`src/rtl/toggle_pulse_gen.sv`:
```
// toggle_pulse_gen: timed generator of one-cycle toggle-enable pulses.
// A sequence starts on an accepted start. It then emits t_out every
// P cycles, where P is the latched period and a period of 0 counts as 1.
// Continuous mode runs until stop. Burst mode finishes after burst_len
// pulses and signals completion with a one-cycle done.
// Every output is taken straight from a flop.
module toggle_pulse_gen #(
    parameter int WIDTH = 8
) (
    input  logic             clk,
    input  logic             rst_n,
    input  logic             start,
    input  logic             stop,
    input  logic             mode,
    input  logic [WIDTH-1:0] period,
    input  logic [WIDTH-1:0] burst_len,
    output logic             t_out,
    output logic             busy,
    output logic             done,
    output logic [WIDTH-1:0] pulse_cnt
);

    typedef enum logic [1:0] {
        IDLE = 2'd0,
        RUN  = 2'd1,
        DONE = 2'd2
    } state_t;

    localparam logic [WIDTH-1:0] ZERO = {WIDTH{1'b0}};
    localparam logic [WIDTH-1:0] ONE  = {{(WIDTH-1){1'b0}}, 1'b1};

    state_t           state_q, state_d;
    logic [WIDTH-1:0] period_q, period_d;
    logic [WIDTH-1:0] burst_q, burst_d;
    logic             mode_q, mode_d;
    logic [WIDTH-1:0] cyc_q, cyc_d;     // cycles elapsed since the last pulse (or since start)
    logic [WIDTH-1:0] cnt_q, cnt_d;
    logic             t_out_q, t_out_d;
    logic             busy_q, busy_d;
    logic             done_q, done_d;

    // Next-state, latch and registered-output decode
    always_comb begin
        state_d  = state_q;
        period_d = period_q;
        burst_d  = burst_q;
        mode_d   = mode_q;
        cyc_d    = cyc_q;
        cnt_d    = cnt_q;
        t_out_d  = 1'b0;
        done_d   = 1'b0;

        case (state_q)
            IDLE, DONE: begin
                // A simultaneous stop vetoes the start.
                if (start && !stop) begin
                    state_d  = RUN;
                    period_d = (period == ZERO) ? ONE : period;
                    burst_d  = burst_len;
                    mode_d   = mode;
                    cyc_d    = ZERO;
                    cnt_d    = ZERO;
                end else begin
                    state_d = IDLE;
                end
            end
            RUN: begin
                if (stop) begin
                    // Abort: a pulse due on this edge is dropped and the count is held.
                    state_d = IDLE;
                end else if (mode_q && (cnt_q == burst_q)) begin
                    // Burst complete. This check comes first so that burst_len = 0
                    // finishes without emitting any pulse.
                    state_d = DONE;
                    done_d  = 1'b1;
                end else if ((cyc_q + ONE) == period_q) begin
                    t_out_d = 1'b1;
                    cnt_d   = cnt_q + ONE;
                    cyc_d   = ZERO;
                end else begin
                    cyc_d = cyc_q + ONE;
                end
            end
            default: begin
                state_d = IDLE;
            end
        endcase

        busy_d = (state_d == RUN);
    end

    // State, latched parameters, counters and output flops
    always_ff @(posedge clk or negedge rst_n) begin
        if (!rst_n) begin
            state_q  <= IDLE;
            period_q <= ZERO;
            burst_q  <= ZERO;
            mode_q   <= 1'b0;
            cyc_q    <= ZERO;
            cnt_q    <= ZERO;
            t_out_q  <= 1'b0;
            busy_q   <= 1'b0;
            done_q   <= 1'b0;
        end else begin
            state_q  <= state_d;
            period_q <= period_d;
            burst_q  <= burst_d;
            mode_q   <= mode_d;
            cyc_q    <= cyc_d;
            cnt_q    <= cnt_d;
            t_out_q  <= t_out_d;
            busy_q   <= busy_d;
            done_q   <= done_d;
        end
    end

    assign t_out     = t_out_q;
    assign busy      = busy_q;
    assign done      = done_q;
    assign pulse_cnt = cnt_q;

endmodule

```
`config.mk`:
```
export PLATFORM = ihp-sg13g2
export DESIGN_NAME = toggle_pulse_gen
export DESIGN_NICKNAME = d
export VERILOG_FILES = /design/src/rtl/toggle_pulse_gen.sv
export SDC_FILE = /design/constraint.sdc
export NUM_CORES = 1
export LEC_CHECK = 0
export CORE_MARGIN = 35
export CORE_UTILIZATION = 55
export CTS_CLUSTER_SIZE = 5
export DETAILED_ROUTE_END_ITERATION = 10
export DONT_BUFFER_PORTS = 1
export PLACE_DENSITY = 0.76
export SYNTH_ARGS = -nofsm -noshare
export SYNTH_HDL_FRONTEND = slang
export SYNTH_SLANG_ARGS = --single-unit
export TNS_END_PERCENT = 20
```
`constraint.sdc`:
```
create_clock -name clk -period 1.58 [get_ports clk]
set_input_delay 0.079 -clock clk [delete_from_list [all_inputs] [get_ports clk]]
set_output_delay 0.079 -clock clk [all_outputs]
set_load 0.02 [all_outputs]
```
======== Word-level counts from Yosys, hierarchy flattened ========
Cells that the tools add are included.
storage, ports and cells
  output and inout port bits .............. 11
  logic and storage cells ................. 51
  bits of input ports ..................... 21
  register bits after elaboration ......... 38
operators by class
  reduce and logical (&&, ||, !) cells .... 10
  muxes and demuxes ....................... 21
  add/subtract/negate cells ............... 2
  equality and inequality tests ........... 9
operators with widths
  kind                   number
  $mux W8                8
  $pmux W8 S2            2
  $add A8 B1 Y8 const B  2
  $eq A8 B8 Y1           2
  $logic_not A8 Y1       1
  $mux W1                8
  $ne A2 B2 Y1 const B   4
  $reduce_and A5 Y1      1
  $eq A2 B1 Y1 const B   2
  $mux W2                2
  $pmux W2 S2            1
  $reduce_and A4 Y1      1
  $eq A2 B2 Y1 const B   1
  $logic_and A1 B1 Y1    2
  $logic_not A2 Y1       1
  $reduce_and A2 Y1      1
  $reduce_bool A2 Y1     1
  $reduce_or A2 Y1       1
  $logic_not A1 Y1       1

======== Depth between registers and ports, before layout ========
Gate-level depths: netlist of the first run.
  word-level depth ........................ 6
  gate-level depth with buffers ........... 10
  gate-level depth less buffers ........... 7

======== Worst setup path before layout of the first run ========
No wires, ideal clock.
  path kind ............................... register -> register
  start ................................... register cyc_q[0]
  end ..................................... register cnt_q[5], in the netlist pulse_cnt[5]
  slack ................................... 106 ps
  library setup time ...................... 128 ps
  data arrival time ....................... 1346 ps
  stages on the path, launching flop included .. 11
  data required time ...................... 1452 ps
  buffers on the path ..................... 3
  period minus slack after synthesis ...... 1474 ps
  cell sequence ........................... dfrbpq_1 -> buf_8 -> nand4_1 -> or3_1 -> mux2_1 -> o21ai_1 -> buf_4 -> nand2_2 -> buf_4 -> or4_1 -> o21ai_1
on the way
  longest elaborated chain between the ends .. 4
RTL lines
  what                         line  source
  start, declared              36    logic [WIDTH-1:0] cyc_q, cyc_d;
  start signal, assigned       109   cyc_q <= cyc_d;
  $add A8 B1 Y8                76    end else if ((cyc_q + ONE) == period_q) begin
  $eq A8 B8 Y1                 76
  $ne A2 B2 Y1 (no line)       n/a
  $reduce_and A5 Y1 (no line)  n/a
  end signal, assigned         110   cnt_q <= cnt_d;
  end, declared                37    logic [WIDTH-1:0] cnt_q, cnt_d;
No other way between the ends.
A chain may end at the register's enable or synchronous reset.

======== Worst setup path in the final report of the first run ========
  start ................................... register cyc_q[3]
  end ..................................... register cnt_q[6], in the netlist pulse_cnt[6]
Same word-level chain as after synthesis.

==> run metrics, run 1 <==
slowest stage delay, CP=around 200 ps; max-fanout violation count=0; Die Area=22,640 µm²; final setup fails=0; Required @ worst endpoint=1660 ps; iteration-0 DRC count of the detailed router=155; clock-pin slew on the worst setup and hold paths=40 ps; crit path max fanout=5; routed wire length per instance=around 28 µm; Max-slew headroom=89.87%; # DRC=0; worst reg2reg path depth=10; CTS sink count=36; post-route cell area=4249 µm²; critical path class=reg2reg; IO Port Bufs=0; clk root buf=buf_4; largest net degree at the start of global routing=37; Rows=20; Slew Limit Fails=0; initial core utilization=58.77%; Worst Hold Class=in2reg; CP delay by family, top=simple AND/OR/NAND/NOR gates; CP max-delay cell=dfrbpq_2; Antenna diodes=0; Worst Hold Launch=stop; Max H-tree Level=3; xor/xnor share of the synthesized area=5.706%; Post-Syn Area=approximately 3600 µm²; syn nets=226; initial antenna violation count=0; power per cell area=546.8 nW/µm²; total gr overflow=0; Crit path buffers/inverters=3; crit path cell chain=nand4_1 -> buf_1 -> or3_1 -> mux2_1 -> o21ai_1 -> buf_2 -> nand2_2 -> buf_2 -> or4_1 -> o21ai_1; CTS tree=built; Fin Setup TNS=0 ps; vias in the first global route=1,591; fillers=approximately 250; Leakage=roughly 150 nW; hpwl dp=approximately 5300 µm; crit path time final=1521 ps; Syn Area/Cell=17.37 µm²; Final Power=2.324 mW; Crit Reg-Reg Endpoint=pulse_cnt[6]$_DFFE_PN0P_; CTS Buf Count=9; IO Pins=32; global placement routability congestion=0.5384; status=finished clean; Initial DRT Pass Iterations=4; WP depth=10; post-synth cell types=32; area delta synth->final=19.31%; critical register-to-register path startpoint=cyc_q[3]$_DFFE_PN0P_; Max VDD drop=a little under 8 mV; layout cell share with drive strength beyond 1=between 9 and 10%; vias=between 1,500 and 2,000; Via density=roughly 6.5; gr usage total=under 10%; Critical Path End Type=flip-flop; area leader, netlist=dfrbpq_1; R2R Setup Slk=60 ps; Worst Max-Slew Pin Slew=254.1 ps; placed cells=221; max cap viols=0; yosys warns=1; sequential area share after synthesis=about half; synth top area cells=dfrbpq_1 50%, mux2_1 8.7%, o21ai_1 5.3%; Simple-Gate Fraction of Synth Area=between 15 and 20%; Clock Tree Buf Depth=2; Post-Layout Cell Count=between 200 and 300; Clock Skew=~4.2 ps; flops & latches, synth=36; first-pass GRT wire length=between 10,000 and 15,000 µm; Compound-Gate Fraction of Synth Area=10.65%; main combinational cell family by area after synthesis=simple AND/OR/NAND/NOR gates; Total Nets Final=287; share of the synthesized area in the top cell type=49.52%; Mapped Cells=about 200; Worst Hold Path EP=t_out$_DFF_PN0_; Die W=150.5 µm; crit share post-route=96.25%; CORE AREA=6060 µm²; Antenna Nets Post-Route=0; DRT Wirelength=7552 µm; Max Freq=0.6575 GHz; Worst-Skew Late Latency=220 ps; worst hold stages=3; Post-DP Area=about 3600 µm²; Die Y=approximately 150 µm; # Taps=0; startpoint types=flip-flop; Hold Vio Cnt, Final=0; mux share of post-synthesis cell area=about 8.7%; crit path DAT=1600 ps
-- flip-flops by register name (all words and copies together), names as in the netlist --
register,count
period_q,8
t_out,1
pulse_cnt,8
busy,1
cyc_q,8
mode_q,1
done,1
burst_q,8
-- synth_stat cells --
library cell / instances
a22oi_1: 1
nand3_1: 11
nand2_1: 13
a21oi_1: 12
nor2b_1: 2
or4_1: 6
mux2_1: 17
a21oi_2: 1
dfrbpq_1: 36
nor2_1: 10
or2_2: 1
xor2_1: 9
buf_1: 3
a221oi_1: 2
and3_1: 1
buf_2: 2
or3_1: 1
buf_8: 1
nand4_1: 6
buf_4: 4
o21ai_1: 21
nand2_2: 2
or2_1: 2
inv_1: 15
and4_1: 1
and2_1: 2
a21o_1: 2
nand3b_1: 1
nor4_1: 5
xnor2_1: 5
nand2b_1: 3
nor3_1: 7
-- through the flow --
step                util [%]  hold WS [ps]  worst slack, ps
finish                 70.12         66.08            59.18
global route           70.12         49.51           -31.34
CTS                    67.31        0.3471            7.489
detailed placement     59.94         143.7            33.78
global placement       59.94         139.8            92.79
floorplan                  -         137.7            105.8
-- per-layer routing --
layer   wire length (µm)  part of all wire [%]  GRT usage, %  vias up
Metal3              3562                    47         7.555       81
Metal2              3630                    48         9.736      785
Metal5                46                  0.61             0        -
Metal4               313                   4.1             0        7
Metal1                 -                     -             -      880
-- where the power goes --
group	switching, mW	total (mW)	internal [mW]
sequential	0.0755	1.48	1.41
clock	0.211	0.427	0.216
combinational	0.212	0.414	0.202
-- worst max path at each step --
| stage | from | endpoint | slack, ps |
|---|---|---|---|
| after floorplan | cyc_q[0]$_DFFE_PN0P_ | pulse_cnt[5]$_DFFE_PN0P_ | 110 |
| after global placement | cyc_q[0]$_DFFE_PN0P_ | pulse_cnt[4]$_DFFE_PN0P_ | 90 |
| after detailed placement | cyc_q[1]$_DFFE_PN0P_ | pulse_cnt[4]$_DFFE_PN0P_ | 30 |
| after CTS | cyc_q[0]$_DFFE_PN0P_ | pulse_cnt[4]$_DFFE_PN0P_ | 7 |
| after global routing | cyc_q[3]$_DFFE_PN0P_ | pulse_cnt[7]$_DFFE_PN0P_ | -30 |
| final | cyc_q[3]$_DFFE_PN0P_ | pulse_cnt[6]$_DFFE_PN0P_ | 60 |
-- worst reg2reg max path, stage delays in order, from the launching register on --
cell,delay (ps)
dfrbpq_2,200
nand4_1,130
buf_1,100
or3_1,160
mux2_1,130
o21ai_1,130
buf_2,130
nand2_2,70
buf_2,100
or4_1,190
o21ai_1,50
-- layout make-up --
| type | instances | area, µm² | share of cell area [%] |
|---|---|---|---|
| clock inverter | 4 | 21.77 | 0.5124 |
| multi-input combinational | 144 | 1602 | 37.70 |
| sequential | 36 | 1769 | 41.63 |
| clock buffer | 9 | 130.6 | 3.074 |
| inverter | 15 | 81.65 | 1.921 |
| timing repair buffer | 60 | 644.1 | 15.16 |
-- kinds of logic (layout without fill, tap and decap cells) --
family | Yosys count | after routing
simple gates | 74 | 74
compound gates | 39 | 39
flops | 36 | 36
buf+inv | 25 | 88
mux | 17 | 17
xor+xnor | 14 | 14
-- placed cells by master (no fill, tap or decap), types with 10 or more instances in the layout --
cell	n
a21oi_1	12
buf_1	32
buf_4	10
dfrbpq_1	33
dlygate4sd3_1	19
inv_1	19
mux2_1	17
nand2_1	13
nand3_1	11
nor2_1	10
o21ai_1	21
-- timing repair --
| action | 4_1_cts | 5_1_grt |
|---|---|---|
| hold endpoints to repair | 53 | 1 |
| gates resized for setup | 0 | 11 |
| setup buffers | 0 | 10 |
| setup endpoints to repair | 0 | 15 |
| hold buffers | 18 | 1 |
Note: power is estimated with default switching activity, not from simulation.
==> run 2: changes to the inputs <==
==> constraint.sdc (replaced) <==
create_clock -name clk -period 1.58 [get_ports clk]
set_input_delay 0.079 -clock clk [delete_from_list [all_inputs] [get_ports clk]]
set_output_delay 0.079 -clock clk [all_outputs]
set_load 0.1 [all_outputs]
==> run 2 against run 1 <==
Effect of this change: via count increased by 6.7%; maximum frequency decreased by 1.8%; global-route usage increased by 0.46 points; die area unchanged; clock-buffer cell count increased by 3; combinational power increased by 28%; clock power increased by 13%; clock skew increased by 1.3 ps; worst hold slack got worse by 19 ps; final cell count increased by 3.7%; core utilization increased by 2.2 points; wire length increased by 12%.
==> run metrics, run 2 (synthesized netlist as in run 1, its figures left out) <==
Clock Tree Buf Depth=2; routed wire length per instance=30.33 µm; vias in the first global route=1,731; status=finished clean; CTS tree=built; Die Y=around 150 µm; largest net degree at the start of global routing=37; Antenna Nets Post-Route=0; Antenna diodes=0; IO Pins=32; hpwl dp=between 5000 and 6000 µm; IO Port Bufs=0; clock-pin slew on the worst setup and hold paths=50 ps; global placement routability congestion=0.5393; Via density=6.730; power per cell area=570.5 nW/µm²; max-fanout violation count=0; crit path DAT=1650 ps; Post-Route Utilization=72.31%; iteration-0 DRC count of the detailed router=219; clk root buf=buf_4; Die Area=22,640 µm²; Hold Vio Cnt, Final=0; Initial DRT Pass Iterations=4; Max-slew headroom=between 70 and 80%; # DRC=0; Post-Layout Cell Count=between 200 and 300; CTS sink count=36; Pint=1.868 mW; crit path max fanout=6; # Taps=0; unrepaired setup endpoints after global routing=yes; WL Metal4=562 µm; initial core utilization=58.77%; Die W=150.5 µm; crit path time final=1548 ps; critical path class=reg2reg; startpoint types=flip-flop; clock share of power=19.4%; commonest non-fill, non-tap cell in the layout=buf_1; Rows=20; vias=1,871; Slew Limit Fails=0; Leakage=143.0 nW; gr usage total=4.731%; max cap viols=0; first-pass GRT wire length=about 12,000 µm; crit share post-route=97.97%; final setup fails=0; placed cells=about 220; total gr overflow=0; Max Freq=0.6460 GHz; post-route cell area=4382 µm²; Combinational Power Share=21.1%; Max VDD drop=6.659 mV; switching power=0.6310 mW; worst slack, placed=9.087 ps; Required @ worst endpoint=about 1700 ps; Worst-Skew Late Latency=230 ps; Sw Share=25.24%; Post-DP Area=about 3700 µm²; Min Hold Slack=47.06 ps; Total Nets Final=approximately 300; Metal3 wire len=between 3000 and 4000 µm; Worst Max-Slew Pin Slew=556.3 ps; Worst Hold Class=in2reg; Clock Skew=between 5 and 6 ps; Critical Path End Type=flip-flop; most frequent cells in the layout=41 x buf_1, 26 x dfrbpq_1, 21 x o21ai_1; initial antenna violation count=0; Metal2 wire length=3997 µm; area delta synth->final=23.03%; sequential share of power=59.5%; Max H-tree Level=3; DRT Wirelength=around 8400 µm; worst setup margin=around 32 ps; CORE AREA=approximately 6100 µm²; CTS Buf Count=9; layout cell share with drive strength beyond 1=between 10% and 20%
## run 2: repair_timing
item                                    4_1_cts  5_1_grt
pin swaps                                     2       10
endpoints found under the hold margin        54        0
gates resized for setup                       0       18
hold buffers                                 19        0
setup buffers                                 2       11
endpoints found under the setup margin        4       16
## run 2: stage by stage
step | TNS [ps] | total power, mW
final | 0 | 2.500
after global routing | -536.1 | 2.588
after CTS | 0 | 2.416
after detailed placement | 0 | 1.912
after global placement | 0 | 1.890
after floorplan | 0 | 1.834
## run 2: cell type report
type / instances / area [µm²]
clock buffer: 12 / 152.4
clock inverter: 4 / 21.77
fill: 231 / 1678
inverter: 15 / 81.65
multi-input combinational: 144 / 1618
sequential: 36 / 1782
timing repair buffer: 67 / 725.8
## run 2: critical path, stage by stage (launching register included)
cell,delay [ps]
dfrbpq_2,200
nand4_1,180
buf_2,130
o21ai_1,130
mux2_1,140
o21ai_1,150
a21oi_2,120
buf_8,110
buf_8,70
nand4_1,140
o21ai_1,60
## run 2: worst paths after layout
kind                                       from                       to  slack (ps)  depth (start not counted)
max                        cyc_q[1]$_DFFE_PN0P_     cyc_q[4]$_DFFE_PN0P_          30                         10
min                                   period[3]  period_q[0]$_DFFE_PN0P_          50                          3
max reg2reg                cyc_q[1]$_DFFE_PN0P_     cyc_q[4]$_DFFE_PN0P_          30                         10
min reg2reg                cyc_q[7]$_DFFE_PN0P_     cyc_q[7]$_DFFE_PN0P_         330                          2
max in group asynchronous                 rst_n  period_q[2]$_DFFE_PN0P_         520                          4
min in group asynchronous                 rst_n     cyc_q[5]$_DFFE_PN0P_         490                          2
## run 2: power by group through the flow
stage                     clock, mW  sequential, mW  combinational (mW)
after floorplan                   0            1.57               0.265
after global placement            0            1.49               0.400
after detailed placement          0            1.50               0.415
after CTS                     0.472            1.48               0.461
after global routing          0.526            1.50               0.565
final                         0.484            1.49               0.528
## run 2: routing by layer
metal | track usage [%] | vias up | part of all wire [%]
Metal1 | - | 896 | -
Metal2 | 10.66 | 854 | 47
Metal3 | 8.454 | 117 | 46
Metal4 | 0.01999 | 4 | 6.7
Metal5 | 0 | - | 0.20
